[config.mk]
export PLATFORM = ihp-sg13g2
export DESIGN_NAME = conv_accumulator
export DESIGN_NICKNAME = d
export VERILOG_FILES = /design/src/rtl/cnn_pkg.sv /design/src/rtl/relu_clamp.sv /design/src/rtl/conv_accumulator.sv
export SDC_FILE = /design/constraint.sdc
export NUM_CORES = 1
export LEC_CHECK = 0
export BUFFER_PORTS_ARGS = -buffer_cell sg13g2_buf_2
export CAP_MARGIN = 0
export CORE_ASPECT_RATIO = 0.7
export CORE_MARGIN = 20
export CORE_UTILIZATION = 35
export CTS_CLUSTER_DIAMETER = 100
export DETAILED_ROUTE_END_ITERATION = 8
export PLACE_DENSITY = 0.53
export SYNTH_ARGS = -nofsm -noshare
export SYNTH_HDL_FRONTEND = slang
export SYNTH_SLANG_ARGS = --single-unit
[constraint.sdc]
create_clock -name clk -period 1.75 [get_ports clk]
set_input_delay 0.35 -clock clk [delete_from_list [all_inputs] [get_ports clk]]
set_output_delay 0.35 -clock clk [all_outputs]
set_load 0.005 [all_outputs]
[src/rtl/cnn_pkg.sv]
// Shared CNN datapath constants and types: default operand widths, tap count,
// accumulator width derivation, signed accumulator type and accumulator phase enum.
package cnn_pkg;

   localparam int DEF_INPUT  = 4;
   localparam int DEF_FILTER = 4;
   localparam int DEF_TAPS   = 9;

   // Four guard bits cover up to 16 taps of the worst-case product.
   function automatic int acc_width(input int input_w, input int filter_w);
      return input_w + filter_w + 4;
   endfunction

   localparam int DEF_ACC_W = acc_width(DEF_INPUT, DEF_FILTER);

   typedef logic signed [DEF_ACC_W-1:0] acc_t;

   typedef enum logic {
      IDLE  = 1'b0,
      ACCUM = 1'b1
   } acc_phase_e;

endpackage

[src/rtl/relu_clamp.sv]
// Combinational ReLU on a signed W-bit value: negative inputs become zero.
module relu_clamp #(
   parameter int W = 12
) (
   input  logic signed [W-1:0] din,
   output logic signed [W-1:0] dout
);

   assign dout = din[W-1] ? '0 : din;

endmodule

[src/rtl/conv_accumulator.sv]
// Sums TAPS signed products per convolution window and emits a registered sum with a one-cycle valid.
// Optional: define CONV_ACC_RELU_EN to pass the completed sum through ReLU before the dout register.
//
// state | meaning
// IDLE  | count == 0, accumulator empty, next product loads acc
// ACCUM | count in 1..TAPS-1, window partially accumulated
module conv_accumulator
   import cnn_pkg::*;
#(
   parameter int INPUT  = DEF_INPUT,
   parameter int FILTER = DEF_FILTER,
   parameter int TAPS   = DEF_TAPS,
   parameter int ACC_W  = acc_width(INPUT, FILTER)
) (
   input  logic                           clk,
   input  logic                           rst_n,
   input  logic                           Start,
   input  logic                           Clear,
   input  logic signed [INPUT+FILTER-1:0] din,
   output logic signed [ACC_W-1:0]        dout,
   output logic                           out_valid,
   output logic                           busy
);

   localparam int PW    = INPUT + FILTER;
   localparam int CNT_W = $clog2(TAPS);
   localparam logic [CNT_W-1:0] LAST = CNT_W'(TAPS - 1);

   logic signed [ACC_W-1:0] acc, acc_nxt;
   logic signed [ACC_W-1:0] din_ext, sum, sum_out, dout_nxt;
   logic [CNT_W-1:0]        count, count_nxt;
   logic                    out_valid_nxt, busy_nxt;
   acc_phase_e              phase;

   assign din_ext = {{(ACC_W-PW){din[PW-1]}}, din};
   assign sum     = acc + din_ext;

`ifdef CONV_ACC_RELU_EN
   relu_clamp #(.W(ACC_W)) u_relu (
      .din  (sum),
      .dout (sum_out)
   );
`else
   assign sum_out = sum;
`endif

   always_ff @(posedge clk or negedge rst_n) begin
      if (!rst_n) begin
         acc       <= '0;
         count     <= '0;
         dout      <= '0;
         out_valid <= 1'b0;
         busy      <= 1'b0;
      end else begin
         acc       <= acc_nxt;
         count     <= count_nxt;
         dout      <= dout_nxt;
         out_valid <= out_valid_nxt;
         busy      <= busy_nxt;
      end
   end

   always_comb begin
      acc_nxt       = acc;
      count_nxt     = count;
      dout_nxt      = dout;
      out_valid_nxt = 1'b0;
      phase         = (count == '0) ? IDLE : ACCUM;
      // Clear beats a simultaneous Start; dout and a pending pulse are untouched.
      if (Clear) begin
         acc_nxt   = '0;
         count_nxt = '0;
      end else if (Start) begin
         case (phase)
            IDLE: begin
               acc_nxt   = din_ext;
               count_nxt = CNT_W'(1);
            end
            ACCUM: begin
               if (count == LAST) begin
                  dout_nxt      = sum_out;
                  out_valid_nxt = 1'b1;
                  acc_nxt       = '0;
                  count_nxt     = '0;
               end else begin
                  acc_nxt   = sum;
                  count_nxt = count + CNT_W'(1);
               end
            end
            default: begin
               acc_nxt   = '0;
               count_nxt = '0;
            end
         endcase
      end
      busy_nxt = (count_nxt != '0);
   end

endmodule

==> results of run 1 <==
[final cells by class]
type                    instances  area [µm²]  share of cell area (%)
clock buffers                   9         131                    3.21
clock inverters                 2        10.9                   0.267
inverters                       7        38.1                   0.935
multi-input cells             196        1970                    48.4
flip-flops and latches         30        1470                    36.1
repair buffers                 55         454                    11.1
[worst max-delay path by stage]
stage	end	slack, ns	cells after the start	from
floorplan	dout[9]	0.29	8	din[4]
global placement	dout[10]	0.07	9	din[2]
detailed placement	dout[10]	0.08	9	din[2]
CTS	dout[10]	0.24	8	acc[2]
global route	dout[10]	0.02	8	acc[2]
finish	dout[10]	0.22	8	acc[2]
[metrics by stage]
step,hold WS (ns),cell area [µm²]
floorplan,0.270,3620
global placement,0.271,3930
detailed placement,0.276,3930
CTS,0.286,4080
global route,0.299,4080
finish,0.281,4080
[flip-flops by register name (all words and copies together) (netlist names)]
name,count
acc,12
dout,12
count,4
busy,1
out_valid,1
[report_power, final]
group | switching (mW) | total [mW] | internal (mW)
registers | 0.0252 | 0.991 | 0.966
clock network | 0.163 | 0.354 | 0.191
logic | 0.148 | 0.253 | 0.105
total | 0.336 | 1.60 | 1.26
[cells by family after synthesis]
family / Yosys count / share of synthesized area [%]
xor gates and xnor gates: 24 / 9.63
muxes: 1 / 0.552
buffers and inverters: 20 / 4.82
DFF: 30 / 40.6
and+or+nand+nor: 112 / 28.0
AOI/OAI and AO/OA: 59 / 16.4
[metal layers]
metal | share of wire, % | vias up | GRT usage (%)
Metal4 | 2.2 | 0 | 0
Metal5 | 0 | - | 0
Metal3 | 56 | 22 | 10.2
Metal2 | 41 | 878 | 10.6
Metal1 | - | 996 | -
[worst max-delay path: cells and delay by family, from the launching register on]
kind                      cells  cell delay (ns)
and+or+nand+nor               1             0.10
xor gates and xnor gates      1             0.13
buffers and inverters         1             0.12
DFF                           1             0.23
AOI/OAI and AO/OA             5             0.83
[cells in the final DEF, fill, tap and decap left out, drive strengths merged, types with 11 or more instances in the layout]
cell type and count:
a21oi 12, buf 64, dfrbpq 30, nand2 29
nand3 11, nor2 20, o21ai 29, xnor2 17
==> insert_results.sql, run 1 <==
INSERT INTO impl_metrics (metric_group, metric, value, unit) VALUES
('floorplan', 'die_area', '20200', 'µm²'),
('synth', 'ys_top_cells_by_area', 'dfrbpq_1 41%, o21ai_1 7.3%, xnor2_1 6.8%', ''),
('final_layout', 'fin_cells', '299', ''),
('sta', 'max_freq', '654', 'MHz'),
('power_and_ir_drop', 'power.total', '1.60', 'mW'),
('placement', 'hpwlAfterDp', '5620', 'µm'),
('placement', 'io_buffers', '25', ''),
('setup_path', 'reg2reg_depth', '8', ''),
('synth', 'postSynthCellCount', '246', ''),
('synth', 'synth.top_cells.by_count', '30 x dfrbpq_1, 29 x nand2_1, 29 x o21ai_1', ''),
('sta', 'tightestPinTransition', '0.318', 'ns'),
('floorplan', 'std_cell_rows', '21', ''),
('floorplan', 'chipHeight', '125', 'µm'),
('placement', 'placement.setup.worst_slack', '0.0759', 'ns'),
('sta', 'timing.clock.skew', '0.00580', 'ns'),
('floorplan', 'well_tap_count', '0', ''),
('floorplan', 'dieWidth', '161', 'µm'),
('sta', 'postLayoutSetupSlackWorst', '0.220', 'ns'),
('setup_path', 'worst_setup_path_end_kind', 'flop', ''),
('grt', 'first_global_vias', '1958', ''),
('cts', 'cts_hold_buf', '0', ''),
('final_layout', 'drive_above_1_share', '12.7', '%'),
('power_and_ir_drop', 'vdd.ir_drop.worst', '5.19', 'mV'),
('job', 'cap_violations', '0', ''),
('setup_path', 'crit_fanout', '7', ''),
('sta', 'setup_viol', '0', ''),
('setup_path', 'timing_worst_setup_path_type', 'reg2reg', ''),
('setup_path', 'crit_path_cell_trace', 'a221oi_1, nor4_2, a221oi_1, buf_1, a21o_1, a22oi_1, xor2_1, o21ai_1', ''),
('sta', 'report.final.slew_viol_count', '0', ''),
('worst_hold_path', 'timing.hold.worst.class', 'reg2reg', ''),
('synth', 'yosysTopAreaCell', 'dfrbpq_1', ''),
('drt', 'post_drt_wl_per_cell', '24.1', 'µm'),
('setup_path', 'critPathSlowestCell', 'dfrbpq_1', ''),
('sta', 'post-route-period-util', '87.4', '%'),
('grt', 'grt_max_degree', '9', ''),
('cts', 'clk_sinks', '30', ''),
('synth', 'mappedNetlistArea', '3620', 'µm²'),
('final_layout', 'layout.filler_cells', '617', ''),
('drt', 'route.metal3.wl', '4050', 'µm'),
('outcome', 'status', 'finished clean', ''),
('grt', 'number_of_antenna_violations_at_the_first_check_in_global_routing', '0', ''),
('cts', 'clk_pin_slew', '0.04', 'ns'),
('cts', 'cts.htree.levels', '3', ''),
('setup_path', 'timing.reg2reg.setup_slack', '0.22', 'ns'),
('drt', 'detailroute.wirelength.metal4', '158', 'µm'),
('sta', 'rsz_0062_raised_after_global_routing', 'no', ''),
('placement', 'gp_routability_congestion', '0.480', ''),
('synth', 'seq_area_frac_synth', '40.6', '%'),
('grt', 'grt_use_total', '5.18', '%'),
('cts', 'cts_setup_buffers', '0', ''),
('final_layout', 'insertedDiodeCount', '0', ''),
('grt', 'grt_pass1_wl', '11600', 'µm'),
('synth', 'synth_top_area_share', '40.6', '%'),
('setup_path', 'cp-start-kind', 'flop', ''),
('floorplan', 'pin_count', '26', ''),
('cts', 'cts_root_buffer', 'buf_4', ''),
('cts', 'cts.path.max_buffers', '2', ''),
('drt', 'routedLengthmetal2', '2990', 'µm'),
('synth', 'synthesis.area_per_instance', '14.7', 'µm²'),
('setup_path', 'reg2reg_to', 'dout[10]', ''),
('final_layout', 'area.growth.synth_to_final', '12.7', '%'),
('worst_hold_path', 'hold_end', 'dout[4]', ''),
('setup_path', 'worstReg2RegStart', 'acc[2]', ''),
('setup_path', 'cp.arrival', '1.62', 'ns'),
('synth', 'post_synth_num_cell_types', '30', ''),
('worst_hold_path', 'holdCritStartpoint', 'dout[4]', ''),
('sta', 'fin_setup_tns', '0', 'ns'),
('power_and_ir_drop', 'cellPowerDensity', '392', 'nW/µm²'),
('synth', 'yosysWarningCount', '1', ''),
('final_layout', 'final_util', '42.4', '%'),
('sta', 'slew_headroom', '87.3', '%');
Note: power is estimated with default switching activity, not from simulation.
==> run 2, diff against run 1 <==
Settings changed: GPL_TIMING_DRIVEN set to 0.
==> run 2 against run 1 <==
Core utilization rose by 0.76 points. Global-route usage rose by 0.26 points. Die area did not move. Wire length rose by 7.1%. Hold slack barely moved. Design area rose by 1.8%. Non-clock buffer count rose by 4. Final cell count rose by 1.3%. Setup slack got worse by 0.12 ns.
==> insert_results.sql, run 2 (synthesis results as in run 1) <==
INSERT INTO impl_metrics (metric_group, metric, value, unit) VALUES
('outcome', 'status', 'finished clean', ''),
('sta', 'timing.clock.skew', '0.00481', 'ns'),
('cts', 'cts.path.max_buffers', '2', ''),
('grt', 'grt_max_degree', '9', ''),
('sta', 'timing.final.hold_violations', '0', ''),
('power_and_ir_drop', 'combinationalPowerShare', '16.9', '%'),
('floorplan', 'placeableCoreArea', '9600', 'µm²'),
('sta', 'tightestPinTransition', '0.317', 'ns'),
('drt', 'post_drt_wl_per_cell', '25.4', 'µm'),
('drt', 'dr.pass1.iters', '4', ''),
('drt', 'vias', '1940', ''),
('cts', 'cts-buffers-inserted', '9', ''),
('power_and_ir_drop', 'p_clk_share', '22.3', '%'),
('final_layout', 'fin_cells', '303', ''),
('cts', 'clk_pin_slew', '0.04', 'ns'),
('sta', 'fin_setup_tns', '0', 'ns'),
('grt', 'gr-total-overflow', '0', ''),
('power_and_ir_drop', 'pwr-share-seq', '60.8', '%'),
('floorplan', 'well_tap_count', '0', ''),
('final_layout', 'mostFrequentLayoutCell', 'dfrbpq_1', ''),
('grt', 'number_of_antenna_violations_at_the_first_check_in_global_routing', '0', ''),
('setup_path', 'critical_path_rt', '1.85', 'ns'),
('drt', 'routedLengthmetal2', '3400', 'µm'),
('floorplan', 'chipHeight', '125', 'µm'),
('final_layout', 'finish.net_count', '315', ''),
('placement', 'gp_routability_congestion', '0.473', ''),
('drt', 'top_layer_used', 'Metal4', ''),
('placement', 'io_buffers', '25', ''),
('power_and_ir_drop', 'cellPowerDensity', '392', 'nW/µm²'),
('placement', 'hpwlAfterDp', '5970', 'µm'),
('cts', 'tritoncts', 'done', ''),
('setup_path', 'critPathSlowestCell', 'nor4_2', ''),
('floorplan', 'die_area', '20200', 'µm²'),
('final_layout', 'drive_above_1_share', '14.2', '%'),
('final_layout', 'layout.filler_cells', '609', ''),
('setup_path', 'cp.arrival', '1.74', 'ns'),
('power_and_ir_drop', 'p_leak', '358', 'nW'),
('final_layout', 'insertedDiodeCount', '0', ''),
('power_and_ir_drop', 'vdd.ir_drop.worst', '4.21', 'mV'),
('final_layout', 'stdcell_area', '4150', 'µm²'),
('sta', 'setup_viol', '0', ''),
('cts', 'cts_root_buffer', 'buf_4', ''),
('setup_path', 'crit_path_cell_trace', 'buf_2, buf_1, nor2_1, nor4_2, a221oi_1, buf_2, a221oi_1, buf_4, buf_1, nand3_1, nand4_1, nand4_1', ''),
('drt', 'route.antenna.remaining_nets', '0', ''),
('setup_path', 'crit_fanout', '8', ''),
('power_and_ir_drop', 'power.switching_fraction', '21.6', '%'),
('drt', 'detail_route.drc_violations', '0', ''),
('cts', 'clkLatencyLatePin', '0.22', 'ns'),
('drt', 'totalWireLength', '7700', 'µm'),
('setup_path', 'critical_path.top_delay_family', 'buffers and inverters', ''),
('setup_path', 'cpPeakStageDelay', '0.18', 'ns'),
('power_and_ir_drop', 'reported_net_switching_power', '351', 'µW'),
('power_and_ir_drop', 'power.total', '1.63', 'mW'),
('floorplan', 'floorplan.initialDensity', '37.7', '%'),
('floorplan', 'dieWidth', '161', 'µm'),
('grt', 'grt_use_total', '5.44', '%'),
('final_layout', 'most-common-layout-cells', '30 x dfrbpq_1, 29 x nand2_1, 29 x o21ai_1', ''),
('final_layout', 'final_util', '43.2', '%'),
('setup_path', 'worst-path-buf-inv', '5', ''),
('floorplan', 'pin_count', '26', ''),
('floorplan', 'std_cell_rows', '21', ''),
('setup_path', 'timing_worst_setup_path_type', 'reg2reg', ''),
('drt', 'post_drt_via_cell_ratio', '6.40', ''),
('sta', 'min_period', '1.65', 'ns'),
('setup_path', 'cp-start-kind', 'flop', ''),
('placement', 'dpl_cell_area', '3950', 'µm²'),
('grt', 'grt_pass1_wl', '12500', 'µm'),
('sta', 'slew_headroom', '87.4', '%'),
('grt', 'first_global_vias', '2082', ''),
('setup_path', 'worst_setup_path_end_kind', 'flop', ''),
('cts', 'clk_sinks', '30', ''),
('job', 'cap_violations', '0', ''),
('cts', 'cts.htree.levels', '3', ''),
('final_layout', 'reg.largest.list', 'acc (12), dout (12), count (4)', ''),
('power_and_ir_drop', 'p_int', '1.27', 'mW'),
('sta', 'drv_fanout', '0', ''),
('drt', 'route.metal3.wl', '4190', 'µm'),
('final_layout', 'multiInputGateArea', '1970', 'µm²'),
('sta', 'max_freq', '607', 'MHz'),
('drt', 'detailroute.wirelength.metal4', '113', 'µm'),
('worst_hold_path', 'timing.hold.worst.class', 'reg2reg', ''),
('placement', 'dp_cells', '286', ''),
('final_layout', 'sequential_cell_area', '1470', 'µm²'),
('sta', 'report.final.slew_viol_count', '0', ''),
('final_layout', 'area.growth.synth_to_final', '14.7', '%'),
('sta', 'post-route-period-util', '94.1', '%'),
('drt', 'drt_iter0_markers', '72', '');
## run 2: path summary, 6_finish.rpt
kind / startpoint / to / slack, ns / cells after the start
max: acc[3] / acc[11] / 0.10 / 12
min: dout[5] / dout[5] / 0.28 / 2
max reg2reg: acc[3] / acc[11] / 0.10 / 12
min reg2reg: dout[5] / dout[5] / 0.28 / 2
max in group asynchronous: rst_n / acc[10] / 0.98 / 3
min in group asynchronous: rst_n / out_valid / 0.45 / 2
## run 2: power by group through the flow
stage / clock network [mW] / registers (mW) / logic [mW]
6_report: 0.362 / 0.988 / 0.275
5_1_grt: 0.406 / 0.991 / 0.305
4_1_cts: 0.374 / 0.988 / 0.269
3_5_place_dp: 0 / 0.998 / 0.268
3_3_place_gp: 0 / 0.998 / 0.256
2_1_floorplan: 0 / 0.993 / 0.184
## run 2: stage by stage
stage          worst slack (ns)  hold slack [ns]
2_1_floorplan             0.288            0.270
3_3_place_gp            -0.0177            0.272
3_5_place_dp           -0.00443            0.275
4_1_cts                  0.0181            0.286
5_1_grt                -0.00265            0.300
6_report                  0.103            0.281
## run 2: what timing repair did
action                                  CTS  global route
endpoints found under the setup margin    0             8
hold buffers                              0             0
resized for setup                         0             2
setup buffers                             0             6
## run 2: area by class of cell
type,count,share of cell area (%)
clock inverters,2,0.262
clock buffers,9,3.15
repair buffers,46,9.41
plain buffers,13,3.28
flip-flops and latches,30,35.4
inverters,7,0.919
multi-input cells,196,47.6
## run 2: metal layers
| layer | vias up | global-route usage, % |
|---|---|---|
| Metal4 | 0 | 0 |
| Metal1 | 1005 | - |
| Metal2 | 910 | 11.2 |
| Metal3 | 25 | 10.6 |
| Metal5 | - | 0 |
## run 2: worst reg2reg max path, stage delays in order, from the launching register on
cell      delay, ns
dfrbpq_1       0.17
buf_2          0.07
buf_1          0.15
nor2_1         0.08
nor4_2         0.18
a221oi_1       0.11
buf_2          0.11
a221oi_1       0.14
buf_4          0.14
buf_1          0.08
nand3_1        0.11
nand4_1        0.08
nand4_1        0.10
